===== src/rtl/serial_header_decoder.sv =====
// serial_header_decoder: watches the serial line for a start bit, then shifts
// in a port address and a payload length (both MSB first). It then enables the
// downstream transmitter until that block reports done. Payload bits are not
// captured here; they pass on serIn directly to the transmitter.
module serial_header_decoder #(
  parameter int unsigned PORT_W = 2,
  parameter int unsigned LEN_W  = 8
) (
  input  logic              clk,
  input  logic              rst,
  input  logic              serIn,
  input  logic              done,
  output logic              en,
  output logic [LEN_W-1:0]  nt,
  output logic [PORT_W-1:0] port,
  output logic              busy
);

  localparam int unsigned MAX_W = (PORT_W > LEN_W) ? PORT_W : LEN_W;
  localparam int unsigned CNT_W = $clog2(MAX_W + 1);

  typedef enum logic [1:0] {
    ST_IDLE = 2'd0,
    ST_ADDR = 2'd1,
    ST_LEN  = 2'd2,
    ST_SEND = 2'd3
  } state_e;

  state_e            state_q;
  logic [CNT_W-1:0]  cnt_q;
  logic [PORT_W-1:0] port_q;
  logic [LEN_W-2:0]  len_q;
  logic [LEN_W-1:0]  nt_q;
  logic              en_q;
  logic              busy_q;

  // Shift values including the bit currently on the line.
  // The length register holds only the leading LEN_W-1 bits.
  // The final bit is merged here at the last length edge.
  logic [PORT_W-1:0] port_d;
  logic [LEN_W-1:0]  len_d;

  assign port_d = PORT_W'({port_q, serIn});
  assign len_d  = {len_q, serIn};

  // Header FSM with bit counter and registered outputs.
  always_ff @(posedge clk or negedge rst) begin
    if (!rst) begin
      state_q <= ST_IDLE;
      cnt_q   <= '0;
      port_q  <= '0;
      len_q   <= '0;
      nt_q    <= '0;
      en_q    <= 1'b0;
      busy_q  <= 1'b0;
    end else begin
      unique case (state_q)
        ST_IDLE: begin
          if (!serIn) begin
            state_q <= ST_ADDR;
            cnt_q   <= '0;
            busy_q  <= 1'b1;
          end
        end
        ST_ADDR: begin
          port_q <= port_d;
          if (cnt_q == CNT_W'(PORT_W - 1)) begin
            state_q <= ST_LEN;
            cnt_q   <= '0;
          end else begin
            cnt_q <= cnt_q + CNT_W'(1);
          end
        end
        ST_LEN: begin
          len_q <= (LEN_W-1)'(len_d);
          if (cnt_q == CNT_W'(LEN_W - 1)) begin
            cnt_q <= '0;
            if (len_d != '0) begin
              nt_q    <= len_d;
              en_q    <= 1'b1;
              state_q <= ST_SEND;
            end else begin
              // Empty packet: nothing to send, resume start-bit search.
              busy_q  <= 1'b0;
              state_q <= ST_IDLE;
            end
          end else begin
            cnt_q <= cnt_q + CNT_W'(1);
          end
        end
        ST_SEND: begin
          if (done) begin
            en_q    <= 1'b0;
            busy_q  <= 1'b0;
            state_q <= ST_IDLE;
          end
        end
        default: state_q <= ST_IDLE;
      endcase
    end
  end

  assign en   = en_q;
  assign nt   = nt_q;
  assign port = port_q;
  assign busy = busy_q;

endmodule


===== config.mk =====
export PLATFORM = asap7
export DESIGN_NAME = serial_header_decoder
export DESIGN_NICKNAME = d
export VERILOG_FILES = /design/src/rtl/serial_header_decoder.sv
export SDC_FILE = /design/constraint.sdc
export NUM_CORES = 1
export LEC_CHECK = 0
export BUFFER_PORTS_ARGS = -buffer_cell BUFx2_ASAP7_75t_R
export CAP_MARGIN = 20
export CORE_ASPECT_RATIO = 2
export CORE_UTILIZATION = 63
export CORNER = WC
export CTS_CLUSTER_DIAMETER = 25
export DETAILED_ROUTE_END_ITERATION = 7
export PLACE_DENSITY = 0.92
export SYNTH_ARGS = -nofsm -noshare
export SYNTH_HDL_FRONTEND = slang
export SYNTH_SLANG_ARGS = --single-unit

===== constraint.sdc =====
# times in ps, capacitances in fF
create_clock -name clk -period 685 [get_ports clk]
set_clock_uncertainty 10 [all_clocks]
set_input_delay 137 -clock clk [delete_from_list [all_inputs] [get_ports clk]]
set_output_delay 137 -clock clk [all_outputs]
set_load 0.5 [all_outputs]

Word-level counts from Yosys, hierarchy flattened:

Index checks and enable logic that the tools add are counted.

* flip-flop bits (word level): 25
* bits in latches: 0
* bits in writable memories: 0
* bits in read-only memories: 0
* bits of input ports: 4
* output and inout bits: 12
* word-level logic and storage cells: 47
* memories: 0

* add/subtract/negate cells: 1
* $mul: 0
* divide/modulo/power cells: 0
* magnitude comparators: 0
* eq/ne operators: 11
* shifts and indexed selects: 0
* muxes and demuxes: 18
* bitwise logic cells: 0
* reduce and logical (&&, ||, !) cells: 10

Operators by type and width (number)
* $mux 4: 3
* $ne 2x2->1 const B: 6
* $pmux 4 s3: 1
* $mux 2: 5
* $pmux 2 s4: 1
* $reduce_and 4->1: 2
* $reduce_bool 8->1: 1
* $mux 1: 6
* $reduce_bool 3->1: 2
* $reduce_and 5->1: 1
* $add 4x1->4 const B: 1
* $eq 2x2->1 const B: 2
* $eq 4x1->1 const B: 1
* $eq 4x3->1 const B: 1
* $pmux 1 s3: 1
* $reduce_and 3->1: 1
* $eq 2x1->1 const B: 1
* $logic_not 2->1: 1
* $pmux 1 s2: 1
* $reduce_and 2->1: 1
* $reduce_bool 2->1: 1

Depth between registers and ports, before layout:

Gate-level depths: netlist of the first run.

* word-level depth: 4
* mapped depth: 6
* gate-level depth less buffers: 4

Worst setup path after synthesis of the first run:

OpenSTA, ideal clock, no wires.

* path type: input -> register
* from: input serIn
* to: register nt_q[0] (netlist: nt[0])
* arrival time: 347.3 ps
* setup slack: 292.6 ps
* stages on the path: 4
* buffers on the path: 1
* cell sequence: BUFx6f > OR5x1 > NAND3x2 > AO21x1

* word-level cells in the longest chain between the ends: 2

Ends and longest elaborated chain
* from (decl): RTL line 11 `input logic serIn,`
* $reduce_bool 8->1: RTL line 78 `if (len_d != '0) begin`
* $reduce_and 3->1 (no line)
* to (signal assigned): RTL line 79 `nt_q <= len_d;`
* to (decl): RTL line 33 `logic [LEN_W-1:0] nt_q;`

Parallel ways exist; a longest one is shown, timed or not.
A chain may end at the register's enable or synchronous reset.

Worst setup path in the final report of the first run:

* from: register state_q[0]
* to: register state_q[1]

* word-level cells in the longest chain between the ends: 3
* elaborated cells on any way between the ends: 10
* classes of those cells: eq/ne: 7; mux: 1; reduce/logical: 2

Ends and longest elaborated chain
* from (decl): RTL line 29 `state_e state_q;`
* from (signal assigned): RTL line 49 `state_q <= ST_IDLE;`
* from (signal assigned): RTL line 60 `state_q <= ST_ADDR;`
* from (signal assigned): RTL line 68 `state_q <= ST_LEN;`
* $eq 2x2->1 (tied with other cells): RTL line 57 `unique case (state_q)`
* $ne 2x2->1 (no line)
* $reduce_and 4->1 (no line)

Parallel ways exist; a longest one is shown, timed or not.

==> impl_metrics.csv, run 1 <==
group,metric,value,unit
timing,grt_setup_unrepaired,"no",
drt,remaining_drc_errors,0,
setup_path,path_max_fanout,17,
place,portBuffers,15,
global_route,grt_pass1_wl,585,um
drt,final_antenna_net_count,0,
final_layout,fin_nets,180,
place,placed_cell_area,23.6,sq um
drt,wl_per_cell,1.51,um
cts,cts_resized,0,
cts,clk_path_buf_depth,2,
global_route,grt_pass1_vias,1308,
setup_path,endpoint_kind,"register",
cts,h-tree-depth,1,
logic_synthesis,synth_top_area_share,0.464,
power,ir_drop,1.94,mV
floorplanning,coreArea,31.3,sq um
setup_path,setup.worst_path.start_class,"register",
logic_synthesis,synth-compound-area-share,0.231,
cts,cts_sinks,25,
place,placed_cells,229,
timing,finalCriticalPeriod,447,ps
setup_path,slowest_delay,187,ps
final_layout,fill_cells,155,
drt,drtPass1Iterations,3,
timing,max_freq,2240,MHz
power,power_density,6880,nW/um^2
logic_synthesis,ys_warn_count,1,
drt,wl_m4,24,um
logic_synthesis,synthSimpleGateAreaFrac,0.219,
floorplanning,rows,29,
power,p_leak,0.197,uW
floorplanning,die_h,10.1,um
cts,clk_pin_slew,65,ps
place,place_hpwl,274,um
drt,m3_length,214,um
logic_synthesis,synth_top_area_cell,"DFFASRHQNx1",
cts,cts-root-buf,"BUFx2",
logic_synthesis,synth_comb_area_leader,"compound AO/OA/AOI/OAI gates",
worst_hold_path,min_path_type,"in2async",
setup_path,cp_slowest_cell,"DFFASRHQNx1",
timing,slew_violations,0,
timing,tns,0,ps
cts,cts_inserted_buffers,3,
flow_run,drv_cap,0,
logic_synthesis,synth_cells,139,
cts,cts_setup_buffers,0,
setup_path,required,730,ps
setup_path,worst_ep_arrival_time,492,ps
final_layout,final_cell_count_no_fill,233,
global_route,grt_max_degree,26,
drt,wl_m2,102,um
status,status,"finished, final reports clean",
final_layout,drive_gt1_frac,0.234,
place,gp_congestion,0.530,
logic_synthesis,synth_xor_area_frac,0.00785,
setup_path,cp_cell_sequence,"INVx2 > NAND2x1 > OR2x2 > AO221x1",
cts,tritoncts,"done",
global_route,grt_overflow,0,
logic_synthesis,ys_seq_area_frac,0.464,
drt,finalWirelength,352,um
final_layout,area_growth,17.5,%
floorplanning,die_w,6.03,um
floorplanning,initial_core_util,0.653,
timing,fin_crit_sh,0.652,
final_layout,diodes,0,
drt,vias_per_cell,6.03,
logic_synthesis,synth_cell_types,30,
logic_synthesis,yosys.area_share.adder,0,
timing,worstMarginPinSlew,212,ps
logic_synthesis,synthTopCellsByArea,"DFFASRHQNx1, AOI21x1, AND4x1",
floorplanning,die_area,60.6,sq um
final_layout,layout_common_cells,"DFFASRHQNx1, TIEHIx1, BUFx2, INVx1, AOI21x1",
floorplanning,ios,16,
final_layout,fin_area,24.0,sq um
setup_path,critPathKind,"reg2reg",
timing,setup_violations,0,
drt,num_vias,1406,
logic_synthesis,syn_avg_cell_area,0.147,sq um
timing,timing.slew.headroom,0.336,
logic_synthesis,ys_ff_latch,25,
cts,ctsHoldBuffers,0,
global_route,grt_use_total,0.0757,
cts,worstSkewPairLatency,74,ps
drt,drt_iter0_markers,9,
timing,finalHoldViolations,0,
logic_synthesis,netlist_area,20.4,sq um
timing,worst_hold_slack,67.5,ps
worst max-delay path: cells and delay by family (launching register included):
kind	cells	cell delay [ps]
AOI/OAI and AO/OA	1	36
and+or+nand+nor	2	120
DFF	1	187
buffers and inverters	1	71
through the flow:
| step | worst slack (ps) | power (uW) | util |
|---|---|---|---|
| final | 238 | 165 | 0.767 |
| after global routing | 225 | 170 | 0.767 |
| after CTS | 244 | 165 | 0.767 |
| after detailed placement | 216 | 147 | 0.753 |
| after global placement | 223 | 145 | 0.753 |
| after floorplan | 293 | 134 | - |
final timing paths:
kind / start / endpoint / slack [ps] / cells past startpoint
max reg2reg: state_q[0]$_DFFE_PN0P_ / state_q[1]$_DFFE_PN0P_ / 238 / 4
min in group clk: nt[4]$_DFFE_PN0P_ / nt[4]$_DFFE_PN0P_ / 72 / 1
min reg2reg: nt[4]$_DFFE_PN0P_ / nt[4]$_DFFE_PN0P_ / 72 / 1
max in group asynchronous: rst / len_q[0]$_DFFE_PN0P_ / 554 / 1
min: rst / state_q[0]$_DFFE_PN0P_ / 68 / 1
max: state_q[0]$_DFFE_PN0P_ / state_q[1]$_DFFE_PN0P_ / 238 / 4
where the power goes:
group | internal [uW] | leakage [uW] | switching (uW)
registers | 52.5 | 0.0618 | 18.6
logic | 37.3 | 0.128 | 38.3
clock network | 8.36 | 0.00707 | 9.87
metal layers:
layer | share of wire | up-vias | GRT usage
M5 | 0.028 | 0 | 0.0235
M7 | 0 | - | 0
M1 | - | 527 | -
M2 | 0.29 | 792 | 0.141
M4 | 0.068 | 11 | 0.0195
M6 | 0 | 0 | 0
M3 | 0.61 | 76 | 0.178
state kept, by name, summed over array words and instances, names as in the netlist:
name,flops
busy,1
en,1
nt,8
cnt_q,4
port,2
state_q,2
len_q,7
cell usage after synthesis:
library cell / count
OAI21x1: 1
INVx3: 1
NOR2x2: 1
OAI22x1: 2
AOI211x1: 2
BUFx6f: 2
XNOR2x2: 1
INVx2: 1
DFFASRHQNx1: 25
BUFx3: 2
TIEHIx1: 1
AND4x1: 10
NAND3x2: 1
OR3x2: 1
INVx1: 17
AO221x1: 2
AND2x2: 3
AND3x1: 11
OA21x2: 7
OR2x2: 2
OR3x1: 2
NOR2x1: 6
AOI22x1: 1
AO21x1: 8
NAND2x1: 8
AOI21x1: 13
OR5x1: 1
OA211x2: 3
AO211x2: 1
BUFx2: 3
logic make-up (layout without fill, tap and decap cells):
family / count (synthesis) / in the layout
AO/OA/AOI/OAI: 40 / 40
XOR/XNOR: 1 / 1
buffers and inverters: 26 / 38
flip-flops: 25 / 25
other: 1 / 25
AND/OR/NAND/NOR: 46 / 46
area by class of cell:
cell class              instances  area (sq um)  share of cell area
flip-flops and latches         25          9.48               0.395
repair buffers                 15          1.09              0.0456
tie cells                      25          1.09              0.0456
inverters                      19         0.875              0.0365
well taps                      58          1.69              0.0705
clock buffers                   4         0.423              0.0176
multi-input cells              87          9.35               0.389
Power figures use the tool's default switching activity.
==> inputs of run 2 (changes only) <==
Settings changed: CORE_UTILIZATION 63 to 58, PLACE_DENSITY 0.92 to 0.86.
Clock period 685 ps to 464 ps, I/O delays scaled along.
==> run 2 against run 1 <==
Via count stayed put. Cell area grew 1.8%. Worst setup slack worse by 190 ps. Die area grew 6.3%. Largest power group unchanged.
==> impl_metrics.csv, run 2 (same netlist as run 1, synthesis figures left out) <==
group,metric,value,unit
status,status,"finished, final reports clean",
place,pre_cts_ws,59.6,ps
drt,remaining_drc_errors,0,
power,power_density,9920,nW/um^2
setup_path,slowest_delay,124,ps
final_layout,area_growth,19.6,%
place,place_hpwl,290,um
final_layout,fin_nets,187,
drt,drtPass1Iterations,2,
timing,slew_violations,0,
setup_path,cp_top_family,"simple AND/OR/NAND/NOR gates",
final_layout,final_cell_count_no_fill,242,
drt,wl_per_cell,1.49,um
cts,worstSkewPairLatency,73,ps
global_route,grt_util_m3,0.170,
cts,tritoncts,"done",
setup_path,endpoint_kind,"register",
global_route,busiest_layer,"M3",
worst_hold_path,min_path_type,"in2async",
timing,setup_violations,0,
setup_path,reg2regPathDepth,4,
final_layout,layout_common_cells,"BUFx2, DFFASRHQNx1, TIEHIx1, INVx1, AOI21x1",
floorplanning,die_area,64.4,sq um
drt,num_vias,1406,
global_route,grt_overflow,0,
timing,fin_crit_sh,0.891,
cts,clk_pin_slew,63,ps
floorplanning,die_w,6.20,um
floorplanning,coreArea,33.7,sq um
floorplanning,rows,30,
drt,final_antenna_net_count,0,
power,p_total,243,uW
cts,cts_setup_buffers,0,
cts,clk_path_buf_depth,2,
setup_path,r2r-end,"nt[0]$_DFFE_PN0P_",
timing,finalHoldViolations,0,
setup_path,r2r_start,"len_q[0]$_DFFE_PN0P_",
cts,cts_resized,0,
drt,drt_iter0_markers,16,
final_layout,diodes,0,
cts,cts-root-buf,"BUFx2",
cts,cts_inserted_buffers,3,
setup_path,worst_ep_arrival_time,453,ps
timing,timing.slew.headroom,0.487,
power,ir_drop,3.01,mV
timing,worstMarginPinSlew,164,ps
timing,finalCriticalPeriod,414,ps
global_route,gr-usage-m4,0.0153,
setup_path,required,503,ps
setup_path,path_max_fanout,8,
setup_path,worst-path-stages,4,
timing,grt_setup_unrepaired,"no",
setup_path,cp_slowest_cell,"DFFASRHQNx1",
setup_path,cp_cell_sequence,"NAND2x1 > OR5x1 > NAND3x2 > AO21x1",
global_route,grt_use_total,0.0751,
floorplanning,initial_core_util,0.607,
global_route,grt_max_degree,26,
cts,cts_sinks,25,
cts,ctsHoldBuffers,0,
final_layout,final_common_cell,"BUFx2",
timing,final.setup.worst_slack,50.4,ps
place,portBuffers,15,
timing,max_freq,2420,MHz
global_route,use_m2,0.148,
global_route,grt_pass1_vias,1375,
place,placed_cells,238,
drt,finalWirelength,360,um
drt,vias_per_cell,5.81,
place,placed_cell_area,24.1,sq um
place,gp_congestion,0.541,
setup_path,crit_buf_inv,0,
final_layout,fin_area,24.4,sq um
cts,h-tree-depth,1,
final_layout,largest_register_ffs,8,
floorplanning,die_h,10.4,um
setup_path,endpoint,"nt[0]$_DFFE_PN0P_",
flow_run,drv_cap,0,
setup_path,rrSetupSlack,50,ps
timing,tns,0,ps
floorplanning,ios,16,
setup_path,critPathKind,"reg2reg",
power,p_leak,0.201,uW
setup_path,cp-startpoint,"len_q[0]$_DFFE_PN0P_",
final_layout,drive_gt1_frac,0.264,
global_route,grt_pass1_wl,612,um
setup_path,setup.worst_path.start_class,"register",
-- run 2: changes by cell type in the layout (fill, tap and decap cells not counted) --
cell and change:
BUFx10 -1, BUFx2 +8
-- run 2: per-layer routing --
layer  share of wire  wire (um)
M7                 0          0
M6                 0          0
M5             0.031         11
M4             0.069         25
M3              0.61        218
M2              0.29        105
-- run 2: worst min-delay path by stage --
stage	cells past startpoint	slack [ps]	end	from
after floorplan	0	55	busy$_DFFE_PN0P_	rst
after global placement	1	74	nt[5]$_DFFE_PN0P_	nt[5]$_DFFE_PN0P_
after detailed placement	1	75	nt[5]$_DFFE_PN0P_	nt[5]$_DFFE_PN0P_
after CTS	1	26	en$_DFFE_PN0P_	rst
after global routing	1	27	len_q[6]$_DFFE_PN0P_	rst
final	1	24	nt[6]$_DFFE_PN0P_	rst
-- run 2: through the flow --
step | hold slack (ps) | utilization
after floorplan | 54.6 | -
final | 23.8 | 0.726
after global placement | 74.1 | 0.717
after global routing | 26.6 | 0.726
after CTS | 26.2 | 0.726
after detailed placement | 74.7 | 0.717
-- run 2: cell type report --
type | count | area, sq um
tie | 25 | 1.09
inverter | 19 | 0.875
sequential | 25 | 9.48
clock buffer | 4 | 0.292
multi-input combinational | 87 | 9.35
tap | 60 | 1.75
fill | 175 | 9.24
timing repair buffer | 22 | 1.60
-- run 2: where the power goes --
part / internal (uW) / leakage (uW) / total [uW] / switching [uW]
registers: 77.5 / 0.0618 / 102 / 24.8
clock network: 6.86 / 0.00377 / 21.2 / 14.4
logic: 58.5 / 0.136 / 119 / 60.3
==> inputs of run 3 (changes only) <==
Settings changed: CORE_ASPECT_RATIO 2 to unset, CORE_UTILIZATION 58 to 53, PLACE_DENSITY 0.86 to 0.83.
Clock period 464 ps to 363 ps, I/O delays scaled along.
==> run 3 against run 2 <==
Worst hold slack worse by 22 ps. Combinational power increased by 55%. Via count up 7.4%. Critical path depth is 1 higher.
==> impl_metrics.csv, run 3 (same netlist as run 1, synthesis figures left out) <==
group,metric,value,unit
cts,worstSkewPairLatency,75,ps
power,power_density,13100,nW/um^2
final_layout,largest_register_ffs,8,
worst_hold_path,min_path_type,"in2async",
timing,finalHoldViolations,0,
drt,wl_m2,129,um
timing,final.setup.worst_slack,9.49,ps
timing,timing.slew.headroom,0.483,
cts,tritoncts,"done",
final_layout,fill_cells,199,
setup_path,reg2regPathDepth,5,
drt,finalWirelength,368,um
floorplanning,coreArea,36.6,sq um
place,pre_cts_ws,1.82,ps
drt,remaining_drc_errors,0,
cts,h-tree-depth,1,
setup_path,critPathKind,"reg2reg",
drt,drtPass1Iterations,4,
final_layout,fin_nets,205,
power,combPwrFrac,0.551,
floorplanning,rows,22,
drt,m3_length,182,um
global_route,grt_pass1_wl,624,um
setup_path,cp-startpoint,"len_q[6]$_DFFE_PN0P_",
final_layout,diodes,0,
global_route,grt_max_degree,26,
status,status,"finished, final reports clean",
final_layout,fin_area,25.5,sq um
power,p_leak,0.233,uW
power,power.switching,131,uW
timing,grt_setup_unrepaired,"yes",
timing,fin_crit_sh,0.974,
drt,wl_per_cell,1.51,um
final_layout,area_growth,25.1,%
setup_path,worst_ep_arrival_time,391,ps
power,switching_share,0.391,
place,gp_congestion,0.497,
global_route,grt_use_total,0.0716,
setup_path,endpoint_kind,"register",
setup_path,rrSetupSlack,9,ps
setup_path,required,401,ps
power,power_frac_seq,0.346,
cts,clk_pin_slew,67,ps
timing,setup_violations,0,
drt,wl_m4,47,um
final_layout,final_common_cell,"BUFx2",
final_layout,layout_common_cells,"BUFx2, DFFASRHQNx1, TIEHIx1, INVx1, AOI21x1",
drt,drt_iter0_markers,32,
cts,ctsHoldBuffers,0,
drt,vias_per_cell,6.19,
setup_path,cp_slowest_cell,"DFFASRHQNx1",
floorplanning,die_w,8.21,um
drt,final_antenna_net_count,0,
final_layout,drive_gt1_frac,0.330,
floorplanning,ios,16,
flow_run,drv_cap,0,
setup_path,cp_cell_sequence,"NAND2x1 > OR5x1 > BUFx3 > AND4x1 > AO21x1",
floorplanning,die_h,8.21,um
place,place_hpwl,290,um
global_route,grt_overflow,0,
place,portBuffers,15,
timing,finalCriticalPeriod,354,ps
drt,num_vias,1510,
setup_path,path_max_fanout,8,
floorplanning,initial_core_util,0.559,
cts,cts_inserted_buffers,3,
timing,max_freq,2830,MHz
cts,cts-root-buf,"BUFx2",
power,intPower,203,uW
setup_path,r2r_start,"len_q[6]$_DFFE_PN0P_",
final_layout,final_cell_count_no_fill,244,
timing,slew_violations,0,
cts,cts_sinks,25,
setup_path,setup.worst_path.start_class,"register",
place,placed_cells,237,
setup_path,slowest_delay,111,ps
cts,clk_path_buf_depth,2,
global_route,grt_pass1_vias,1409,
power,ir_drop,4.17,mV
timing,worstMarginPinSlew,166,ps
power,pwr-share-clk,0.103,
floorplanning,die_area,67.4,sq um
place,placed_cell_area,24.9,sq um
-- run 3: changes by cell type in the layout (fill, tap and decap cells not counted), sizes merged --
cell,change
BUF,+18
-- run 3: worst paths after layout --
path | endpoint
setup / recovery | nt[0]$_DFFE_PN0P_
min in group clk | en$_DFFE_PN0P_
setup reg to reg | nt[0]$_DFFE_PN0P_
hold reg to reg | nt[2]$_DFFE_PN0P_
hold / removal | len_q[3]$_DFFE_PN0P_
max in group asynchronous | cnt_q[1]$_DFFE_PN0P_
-- run 3: critical path, delay by kind of cell, from the launching register on --
kind / cells / cell delay [ps]
AO/OA/AOI/OAI: 1 / 25
buffers and inverters: 1 / 47
flip-flops: 1 / 111
AND/OR/NAND/NOR: 3 / 133
-- run 3: layer usage --
layer,global-route usage,part of all wire
M2,0.167,0.35
M3,0.143,0.49
M4,0.0184,0.13
M5,0.0226,0.024
M6,0,0
M7,0,0
-- run 3: final cells by class --
type / count / area, sq um / area share
Clock buffer: 4 / 0.423 / 0.0166
Inverter: 19 / 0.875 / 0.0342
Multi-Input combinational cell: 87 / 9.35 / 0.366
Sequential cell: 25 / 9.48 / 0.371
Tap cell: 44 / 1.28 / 0.0502
Tie cell: 25 / 1.09 / 0.0428
Timing Repair Buffer: 40 / 3.05 / 0.119
-- run 3: power by group through the flow --
stage	combinational, uW	sequential (uW)	clock (uW)
floorplan	131	122	0
global placement	177	117	0
detailed placement	181	118	0
CTS	184	116	34.8
global route	193	117	36.2
finish	184	116	34.5
-- run 3: metrics by stage --
step	TNS [ps]	total power [uW]	utilization	hold WS (ps)
finish	0	334	0.699	1.90
global placement	0	294	0.680	73.9
detailed placement	0	299	0.680	75.0
floorplan	0	252	-	34.4
global route	-3.06	346	0.699	5.45
CTS	0	334	0.696	4.19
-- run 3: what timing repair did --
item	CTS	global route
resized for setup	0	2
pin swaps	1	5
setup endpoints to repair	4	8
setup buffers	2	1
